File: src/rtl/fetch_seq_pkg.sv
// Shared opcode constants, state encodings and PC-select codes for the fetch sequencer.
package fetch_seq_pkg;

    localparam int OPC_W = 5;

    localparam logic [OPC_W-1:0] OPC_LD      = 5'b10100;
    localparam logic [OPC_W-1:0] OPC_HLT     = 5'b10001;
    localparam logic [2:0]       OPC_JMP_PFX = 3'b111;

    typedef enum logic [2:0] {
        ST_RUN  = 3'd0,
        ST_LDB  = 3'd1,
        ST_JW1  = 3'd2,
        ST_JW2  = 3'd3,
        ST_HALT = 3'd4
    } state_e;

    typedef enum logic [1:0] {
        PC_HOLD = 2'd0,
        PC_INC  = 2'd1,
        PC_LOAD = 2'd2
    } pc_sel_e;

endpackage

File: src/rtl/pc_reg.sv
// Program counter register: hold, increment (wrapping modulo 2^PC_W) or load a jump target.
module pc_reg
    import fetch_seq_pkg::*;
#(
    parameter int              PC_W     = 8,
    parameter logic [PC_W-1:0] RESET_PC = '0
) (
    input  logic            clk,
    input  logic            rst,
    input  pc_sel_e         sel,
    input  logic [PC_W-1:0] target,
    output logic [PC_W-1:0] pc
);

    logic [PC_W-1:0] pc_q;
    logic [PC_W-1:0] pc_d;

    always_comb begin
        pc_d = pc_q;
        case (sel)
            PC_INC:  pc_d = pc_q + 1'b1;
            PC_LOAD: pc_d = target;
            default: pc_d = pc_q;
        endcase
    end

    always_ff @(posedge clk or posedge rst) begin
        if (rst) begin
            pc_q <= RESET_PC;
        end else begin
            pc_q <= pc_d;
        end
    end

    assign pc = pc_q;

endmodule

File: src/rtl/fetch_sequencer.sv
// Front-end sequencer: owns the PC, decodes the fetched opcode and sequences load bubble, jump wait and halt.
// Optional macro STALL_PERF_CNT_EN adds a saturating 16-bit stall cycle counter output.
module fetch_sequencer
    import fetch_seq_pkg::*;
#(
    parameter int              PC_W     = 8,
    parameter int              INS_W    = 20,
    parameter logic [PC_W-1:0] RESET_PC = '0
) (
    input  logic             clk,
    input  logic             reset,
    input  logic [INS_W-1:0] ins_pm,
    input  logic             jmp_taken,
    input  logic [PC_W-1:0]  jmp_target,
    input  logic             resume,
    output logic [PC_W-1:0]  pc,
    output logic             fetch_en,
    output logic             stall,
    output logic             flush,
    output logic             halted,
`ifdef STALL_PERF_CNT_EN
    output logic [15:0]      stall_cnt,
`endif
    output logic [2:0]       state
);

    state_e           state_q;
    state_e           state_d;
    logic             flush_q;
    logic             flush_d;
    pc_sel_e          pc_sel;
    logic [OPC_W-1:0] opc;
    logic             unused_ins_bits;

    assign opc             = ins_pm[INS_W-1 -: OPC_W];
    assign unused_ins_bits = ^ins_pm[INS_W-OPC_W-1:0];

    // ins_pm is only decoded in RUN; every other state ignores the bus.
    always_comb begin
        state_d = state_q;
        flush_d = 1'b0;
        pc_sel  = PC_HOLD;
        stall   = 1'b0;
        halted  = 1'b0;
        case (state_q)
            ST_RUN: begin
                if (opc == OPC_LD) begin
                    stall   = 1'b1;
                    state_d = ST_LDB;
                end else if (opc[OPC_W-1 -: 3] == OPC_JMP_PFX) begin
                    stall   = 1'b1;
                    state_d = ST_JW1;
                end else if (opc == OPC_HLT) begin
                    stall   = 1'b1;
                    state_d = ST_HALT;
                end else begin
                    pc_sel = PC_INC;
                end
            end
            ST_LDB: begin
                pc_sel  = PC_INC;
                state_d = ST_RUN;
            end
            ST_JW1: begin
                stall   = 1'b1;
                state_d = ST_JW2;
            end
            ST_JW2: begin
                state_d = ST_RUN;
                if (jmp_taken) begin
                    pc_sel  = PC_LOAD;
                    flush_d = 1'b1;
                end else begin
                    pc_sel = PC_INC;
                end
            end
            ST_HALT: begin
                stall  = 1'b1;
                halted = 1'b1;
                if (resume) begin
                    pc_sel  = PC_INC;
                    state_d = ST_RUN;
                end
            end
            default: begin
                state_d = ST_RUN;
            end
        endcase
    end

    always_ff @(posedge clk or posedge reset) begin
        if (reset) begin
            state_q <= ST_RUN;
            flush_q <= 1'b0;
        end else begin
            state_q <= state_d;
            flush_q <= flush_d;
        end
    end

    pc_reg #(
        .PC_W     (PC_W),
        .RESET_PC (RESET_PC)
    ) u_pc_reg (
        .clk    (clk),
        .rst    (reset),
        .sel    (pc_sel),
        .target (jmp_target),
        .pc     (pc)
    );

`ifdef STALL_PERF_CNT_EN
    logic [15:0] stall_cnt_q;

    always_ff @(posedge clk or posedge reset) begin
        if (reset) begin
            stall_cnt_q <= 16'd0;
        end else if (stall && (stall_cnt_q != 16'hFFFF)) begin
            stall_cnt_q <= stall_cnt_q + 16'd1;
        end
    end

    assign stall_cnt = stall_cnt_q;
`endif

    assign fetch_en = ~stall;
    assign flush    = flush_q;
    assign state    = state_q;

endmodule

File: config.mk
export PLATFORM = asap7
export DESIGN_NAME = fetch_sequencer
export DESIGN_NICKNAME = d
export VERILOG_FILES = /design/src/rtl/fetch_seq_pkg.sv /design/src/rtl/pc_reg.sv /design/src/rtl/fetch_sequencer.sv
export SDC_FILE = /design/constraint.sdc
export NUM_CORES = 1
export LEC_CHECK = 0
export ABC_AREA = 1
export BUFFER_PORTS_ARGS = -buffer_cell BUFx2_ASAP7_75t_R
export CAP_MARGIN = 0
export CELL_PAD_IN_SITES_DETAIL_PLACEMENT = 1
export CELL_PAD_IN_SITES_GLOBAL_PLACEMENT = 1
export CORE_MARGIN = 0.75
export CORE_UTILIZATION = 33
export CORNER = BC
export DETAILED_ROUTE_END_ITERATION = 12
export PLACE_DENSITY = 0.86
export SETUP_SLACK_MARGIN = 2.0
export SYNTH_ARGS = -nofsm -noshare
export SYNTH_HDL_FRONTEND = slang
export SYNTH_SLANG_ARGS = --single-unit
File: constraint.sdc
# times in ps, capacitances in fF
create_clock -name clk -period 440 [get_ports clk]
set_clock_uncertainty 15 [all_clocks]
set_input_delay 132 -clock clk [delete_from_list [all_inputs] [get_ports clk]]
set_output_delay 132 -clock clk [all_outputs]
set_load 2 [all_outputs]
# Yosys cells after proc, flatten, opt, wreduce, memory -nomap -nowiden
# Index checks and enable logic that the tools add are counted.
[word_totals]
in_bits = 32
word_cells = 39
ff_bits = 12
[classes]
addsub = 1
n_mux = 19
n_bitwise = 1
eq_ne = 11
n_reduce_logical = 4
[op_table]
columns = ["cell", "n"]
rows = [
  ["one-hot mux 8 bit (2 select lines)", 1],
  ["2-to-1 mux 3 bit", 4],
  ["== test 5 bit (second input constant)", 2],
  ["2-to-1 mux 1 bit", 10],
  ["one-hot mux 3 bit (3 select lines)", 1],
  ["adder 8 x 1 -> 8 bit (second input constant)", 1],
  ["one-hot mux 2 bit (4 select lines)", 1],
  ["== test 3 x 2 -> 1 bit (second input constant)", 2],
  ["== test 3 bit (second input constant)", 2],
  ["!= test 4 bit (second input constant)", 1],
  ["== test 3 x 1 -> 1 bit (second input constant)", 1],
  ["logical NOT 3 bit", 1],
  ["== test 2 x 1 -> 1 bit (second input constant)", 1],
  ["== test 2 bit (second input constant)", 1],
  ["2-to-1 mux 2 bit", 1],
  ["!= test 2 bit (second input constant)", 1],
  ["one-hot mux 1 bit (2 select lines)", 1],
  ["AND reduction 2 bit", 1],
  ["nonzero test 2 bit", 1],
  ["OR reduction 2 bit", 1],
  ["NOT 1 bit", 1],
]

# Longest topological paths before layout
# Gate-level depths: netlist of the first run.
[logic_depth]
ltp_word = 7
mapped_depth = 8
mapped_depth_nobuf = 8

# Hierarchy
# From an unflattened synthesis of the first run, not the netlist that was laid out.
[unflattened]
hier_cells = 121
area_unflattened_um2 = 14.755
[by_module_without_submodules]
columns = ["module", "seq_area_each_um2", "cells_per_inst", "n_inst", "area_each_um2"]
rows = [
  ["pc_reg", 3.033, 71, 1, 8.879],
  ["fetch_sequencer", 1.516, 50, 1, 5.876],
]

# Worst setup path after synthesis of the first run
# No wires, ideal clock.
[synth_path]
kind = "input-to-output"
start = "in ins_pm[16]"
end = "out fetch_en"
n_path_buf = 0
cell_stages = 6
arrival_ps = 222.9
required_ps = 293.0
slack_ps = 70.1
path_cell_list = "INVx1 AND3x1 AOI21x1 AO21x1 NAND2x1 INVx1"
[synth_via]
elab_chain_len = 6
elab_cells_between_ends = 7
classes_between = "2 x eq/ne; 4 x mux; 1 x bitwise"
[synth_rtl]
columns = ["element", "line_no", "text"]
rows = [
  ["from (decl)", "fetch_sequencer.sv:12", "input logic [INS_W-1:0] ins_pm,"],
  ["== test 5 bit", "fetch_sequencer.sv:53", "end else if (opc == OPC_HLT) begin"],
  ["2-to-1 mux 1 bit", "fetch_sequencer.sv:53", ""],
  ["2-to-1 mux 1 bit", "fetch_sequencer.sv:50", "end else if (opc[OPC_W-1 -: 3] == OPC_JMP_PFX) begin"],
  ["2-to-1 mux 1 bit *", "fetch_sequencer.sv:47", "if (opc == OPC_LD) begin"],
  ["one-hot mux 1 bit (2 select lines) *", "fetch_sequencer.sv:45", "case (state_q)"],
  ["net stall", "fetch_sequencer.sv:18", "output logic stall,"],
  ["NOT 1 bit *", "fetch_sequencer.sv:126", "assign fetch_en = ~stall;"],
  ["to (decl)", "fetch_sequencer.sv:17", "output logic fetch_en,"],
]
# The timed path passes the listed nets; every way through them passes the cells marked *.

# Worst setup path after layout of the first run
[layout_path]
start = "in ins_pm[18]"
end = "out fetch_en"
[layout_via]
elab_chain_len = 6
elab_cells_between_ends = 8
classes_between = "3 x eq/ne; 4 x mux; 1 x bitwise"
[layout_rtl]
columns = ["element", "line_no"]
rows = [
  ["== test 5 bit", "fetch_sequencer.sv:53"],
  ["2-to-1 mux 1 bit", "fetch_sequencer.sv:53"],
  ["2-to-1 mux 1 bit", "fetch_sequencer.sv:50"],
  ["2-to-1 mux 1 bit *", "fetch_sequencer.sv:47"],
  ["one-hot mux 1 bit (2 select lines) *", "fetch_sequencer.sv:45"],
  ["NOT 1 bit *", "fetch_sequencer.sv:126"],
]
# Every way passes the cells marked *; elsewhere a longest branch is shown, timed or not.

==> flow_metrics.tcl, run 1 <==
set metrics [dict create \
    antenna_cells 0 \
    wl_m4_um 20 \
    wl_m2_um 103 \
    leakagePower_nw 9.179 \
    ys_seq_area_share_pct 31.84 \
    synth_top_cell_area_share_pct 31.84 \
    final_max_slew_viol_count 0 \
    layout.nets 193 \
    fp.dieH_um 8.080 \
    synth_most_common_cell "NOR2x1" \
    cts_resized 0 \
    cp-end-kind "output port" \
    synth_cell_types 27 \
    io-pin-count 47 \
    dieArea_um2 65.29 \
    synth_area_leaders "DFFASRHQNx1 (32%), NOR2x1 (10%), AO21x1 (6.7%), NAND2x1 (6.7%), AOI21x1 (4.9%)" \
    setup_violations 0 \
    period_share_pct 90.09 \
    clockBufferDepth 2 \
    dp.cells 204 \
    critPathRequiredTime_ps 293 \
    hold_path_end "u_pc_reg.pc[7]" \
    worstRegToRegCells 5 \
    p_per_area_nw_per_um2 17240 \
    reg2reg_from "state[2]" \
    antenna_left 0 \
    crit_fanout 4 \
    tightestPinTransition_ps 105.6 \
    fmax_ghz 2.523 \
    drc 0 \
    grt_max_degree 16 \
    rsz0062_at_grt "false" \
    final_area_um2 18.31 \
    r2r_setup_slack_ps 210 \
    avgRoutedWirePerCell_um 1.385 \
    holdCritStartpoint "u_pc_reg.pc[7]" \
    cts-root-buf "BUFx2" \
    clk_latency_ps 30 \
    ys_seq_elements 12 \
    cts_setup_buffers 0 \
    wl_m3_um 151 \
    finalHoldViolCount 0 \
    yosys_warnings 1 \
    yosysTopAreaCell "DFFASRHQNx1" \
    dp_slack_ps 42.73 \
    syn-instance-count 118 \
    crit_arrival_ps 249 \
    hold_depth 3 \
    irDropWorstVdd_v 0.002578 \
    drtIter0Drc 11 \
    hold_buffers 0 \
    fin_cells 208 \
    layout-drive-gt1-share_pct 38.13 \
    synthTopCellsByCount "NOR2x1 (17), INVx1 (16), DFFASRHQNx1 (12), AO21x1 (11), NAND2x1 (11)" \
    clkTransAtPathRegs_ps 17 \
    hpwl_um 245.7 \
    grt_pass1_wl_um 502 \
    port_buffers 31 \
    setup_ws_ps 43.58 \
    gp_congestion 0.5154 \
    h-tree-depth 1 \
    grt_pass1_vias 1172 \
    timing.final.crit_period_ps 396.4 \
    syn_area_per_cell_um2 0.1211 \
    overflow 0 \
    initial_core_util_pct 33.75 \
    tritoncts "done" \
    hold_path_class "reg2reg" \
    clock-sinks 12 \
    async_flop_share_pct 100.0 \
    placed_cell_area_um2 17.92 \
    netlist_area_um2 14.29 \
    maxSlewHeadroom_pct 67.00 \
    via_per_inst 5.216 \
    firstDrtPassIters 2 \
    cp-start-kind "input pin" \
    reg2reg_to "u_pc_reg.pc[6]" \
    setup_tns_ps 0 \
    highest_layer "M5" \
    status "finished, final reports clean" \
    max_cap_viol_count 0 \
    criticalPathCategory "in2out" \
    die_w_um 8.080 \
    synth-main-ff-cell "DFFASRHQNx1" \
    largest_reg_flops 8 \
    via_count 1085 \
    coreArea_um2 42.34 \
    wl_um 288 \
    num_rows 24 \
    cts_buffers 3 \
    syn_to_final_growth_pct 28.17 \
    grt_use_total_pct 5.901 \
]
==> layout make-up <==
cell class	count	area (um^2)
well taps	48	1.400
clock buffers	4	0.3937
multi-input cells	76	7.917
inverters	25	1.268
tie cells	12	0.5249
repair buffers	31	2.260
fillers	316	24.03
flip-flops and latches	12	4.549
==> critical path, cell delays in order <==
cell and delay, ps:
BUFx2 13, INVx1 9, AND3x1 29, AOI21x1 14, AO21x1 20, NAND2x1 10, INVx1 6, BUFx2 15
==> metal layers <==
metal | track usage [%] | vias up
M1 | - | 434
M2 | 11.12 | 582
M3 | 13.16 | 52
M4 | 1.701 | 17
M5 | 2.392 | 0
M6 | 0 | 0
M7 | 0 | -
==> per-stage QoR <==
| stage | hold slack [ps] | utilization [%] | total power [mW] |
|---|---|---|---|
| floorplan | 35.50 | - | 0.2496 |
| global placement | 32.62 | 42.32 | 0.2792 |
| detailed placement | 34.03 | 42.32 | 0.2844 |
| CTS | 34.31 | 43.25 | 0.3179 |
| global route | 38.95 | 43.25 | 0.3311 |
| finish | 34.55 | 43.25 | 0.3157 |
==> report_power, final <==
part,switching [mW],internal [mW],leakage (nW)
Sequential,0.0230,0.0599,1.33
Combinational,0.111,0.0891,7.57
Clock,0.0136,0.0193,0.283
==> layout by cell type, fill, tap and decap left out, types with 2 or more instances in the layout <==
cell type,n
NOR2x1,17
AND2x2,5
TIEHIx1,12
OAI21x1,6
NOR2x2,2
XOR2x2,3
NAND2x1,11
INVx2,7
AO21x2,3
INVx1,16
AO21x1,11
DFFASRHQNx1,12
AND3x1,3
BUFx2,34
AOI21x1,6
==> kinds of logic after synthesis <==
family	after synthesis	share of synthesized area [%]
XOR/XNOR	3	3.367
other	1	0.3061
buffers and inverters	29	12.45
AO/OA/AOI/OAI	29	21.43
flip-flops	12	31.84
AND/OR/NAND/NOR	44	30.61
==> worst max-delay path by stage <==
stage,from,cells past startpoint,end
4_1_cts,ins_pm[18],8,fetch_en
6_report,ins_pm[18],8,fetch_en
2_1_floorplan,ins_pm[16],6,fetch_en
3_5_place_dp,ins_pm[18],8,fetch_en
3_3_place_gp,ins_pm[18],8,fetch_en
5_1_grt,ins_pm[18],8,fetch_en
No activity file was read; power rests on OpenSTA's default activity.
==> run 2: changes to the inputs <==
CORE_UTILIZATION = 39   (was 33)
PLACE_DENSITY = 0.95   (was 0.86)
==> run 2 against run 1 <==
  * First-iteration DRC count rose to 2.7 times the previous value
  * Sequential share of layout area up 0.16 points
  * Critical path depth unchanged
  * Clock power up 3%
  * Hold slack worse by 2.6 ps
  * Utilization up 7.9 points
  * Register-to-register slack better by 4 ps
  * Global-route usage up 1.1 points
  * Die area down 13%
  * Flip-flop and latch count unchanged
  * Combinational power about the same
  * Critical endpoint unchanged
==> flow_metrics.tcl, run 2 (synthesis gave the netlist of run 1 again) <==
set metrics [dict create \
    crit_buf_inv 4 \
    syn_to_final_growth_pct 27.35 \
    grt_pass1_vias 1149 \
    critPathRequiredTime_ps 293 \
    num_rows 22 \
    port_buffers 31 \
    drc 0 \
    crit_fanout 4 \
    clkTransAtPathRegs_ps 18 \
    clockBufferDepth 2 \
    antenna_cells 0 \
    largest_reg_flops 8 \
    max_cap_viol_count 0 \
    cts_setup_buffers 0 \
    critPathTopFamily "buffers and inverters" \
    fp.dieH_um 7.552 \
    setup_tns_ps 0 \
    dp.cells 200 \
    status "finished, final reports clean" \
    wl_m2_um 101 \
    cp_slowest_stage_delay_ps 29 \
    hpwl_um 243.4 \
    fmax_ghz 2.530 \
    wl_m4_um 17 \
    io-pin-count 47 \
    wl_um 286 \
    tightestPinTransition_ps 101.7 \
    overflow 0 \
    antenna_left 0 \
    firstDrtPassIters 2 \
    die_w_um 7.552 \
    crit_chain "BUFx2 -> INVx1 -> AND3x1 -> AOI21x1 -> AO21x1 -> NAND2x1 -> INVx1 -> BUFx2" \
    cp-end-kind "output port" \
    coreArea_um2 35.60 \
    h-tree-depth 1 \
    finalHoldViolCount 0 \
    fin_cells 204 \
    final_max_slew_viol_count 0 \
    r2r_setup_slack_ps 214 \
    hold_buffers 0 \
    period_share_pct 89.84 \
    gp_congestion 0.4880 \
    cts_resized 0 \
    layout_commonest_cell "BUFx2" \
    tritoncts "done" \
    grt_max_degree 16 \
    layout.nets 193 \
    layout-drive-gt1-share_pct 38.13 \
    initial_core_util_pct 40.13 \
    layout_common_cells "BUFx2 (34), NOR2x1 (17), INVx1 (16)" \
    grt_use_total_pct 6.994 \
    hold_path_class "reg2reg" \
    wl_m3_um 154 \
    irDropWorstVdd_v 0.003910 \
    timing.final.crit_period_ps 395.3 \
    cts_buffers 3 \
    cp-start-kind "input pin" \
    drtIter0Drc 30 \
    via_count 1069 \
    grt_pass1_wl_um 503 \
    criticalPathCategory "in2out" \
    rsz0062_at_grt "false" \
    clock-sinks 12 \
    setup_violations 0 \
    avgRoutedWirePerCell_um 1.402 \
    leakagePower_nw 9.179 \
    crit_arrival_ps 248 \
    maxSlewHeadroom_pct 68.23 \
    cp_slowest_cell "AND3x1" \
    via_per_inst 5.240 \
    clk_latency_ps 30 \
    dieArea_um2 57.03 \
    cts-root-buf "BUFx2" \
    p_per_area_nw_per_um2 17320 \
]
==> run 2: cell counts in the layout (fill, tap and decap cells not counted) <==
Identical to the previous run, type by type.
==> run 2: layout make-up <==
cell class | instances | area (um^2)
Tie cell | 12 | 0.5249
Sequential cell | 12 | 4.549
Multi-Input combinational cell | 76 | 7.917
Inverter | 25 | 1.268
Fill cell | 270 | 17.41
Clock buffer | 4 | 0.3937
Timing Repair Buffer | 31 | 2.260
Tap cell | 44 | 1.283
==> run 2: worst register-to-register path, stage by stage (launching register included) <==
cell         delay (ps)
DFFASRHQNx1          60
AND4x1               68
INVx2                24
NAND2x1              22
AOI21x1              12
AOI21x1              12
==> run 2: final timing paths <==
path,from,to,depth (start not counted)
setup / recovery,ins_pm[16],fetch_en,8
hold / removal,u_pc_reg.pc[7],u_pc_reg.pc[7],3
setup reg to reg,state[2],u_pc_reg.pc[6],5
hold reg to reg,u_pc_reg.pc[7],u_pc_reg.pc[7],3
max in group asynchronous,reset,state[2],2
min in group asynchronous,reset,u_pc_reg.pc[2],2
==> run 2: power breakdown <==
group	total, mW	leakage, nW	internal, mW	switching [mW]
Combinational	0.198	7.57	0.0891	0.109
Clock	0.0338	0.283	0.0193	0.0144
Sequential	0.0833	1.33	0.0599	0.0234
==> run 2: routing by layer <==
layer	GRT usage (%)	vias up	share of wire, %
M1	-	434	-
M2	13.29	571	35
M5	3.246	0	4.5
M4	1.461	15	5.9
M7	0	-	0
M3	15.73	49	54
M6	0	0	0
==> run 2: metrics by stage <==
| stage | area, um^2 | utilization [%] | worst slack (ps) | hold slack [ps] | total power [mW] |
|---|---|---|---|---|---|
| 2_1_floorplan | 14.77 | - | 70.11 | 35.50 | 0.2496 |
| 3_3_place_gp | 17.80 | 50.00 | 46.44 | 32.08 | 0.2786 |
| 3_5_place_dp | 17.80 | 50.00 | 44.56 | 31.97 | 0.2840 |
| 4_1_cts | 18.20 | 51.11 | 44.54 | 32.31 | 0.3182 |
| 5_1_grt | 18.20 | 51.11 | 38.39 | 35.67 | 0.3297 |
| 6_report | 18.20 | 51.11 | 44.70 | 31.99 | 0.3151 |
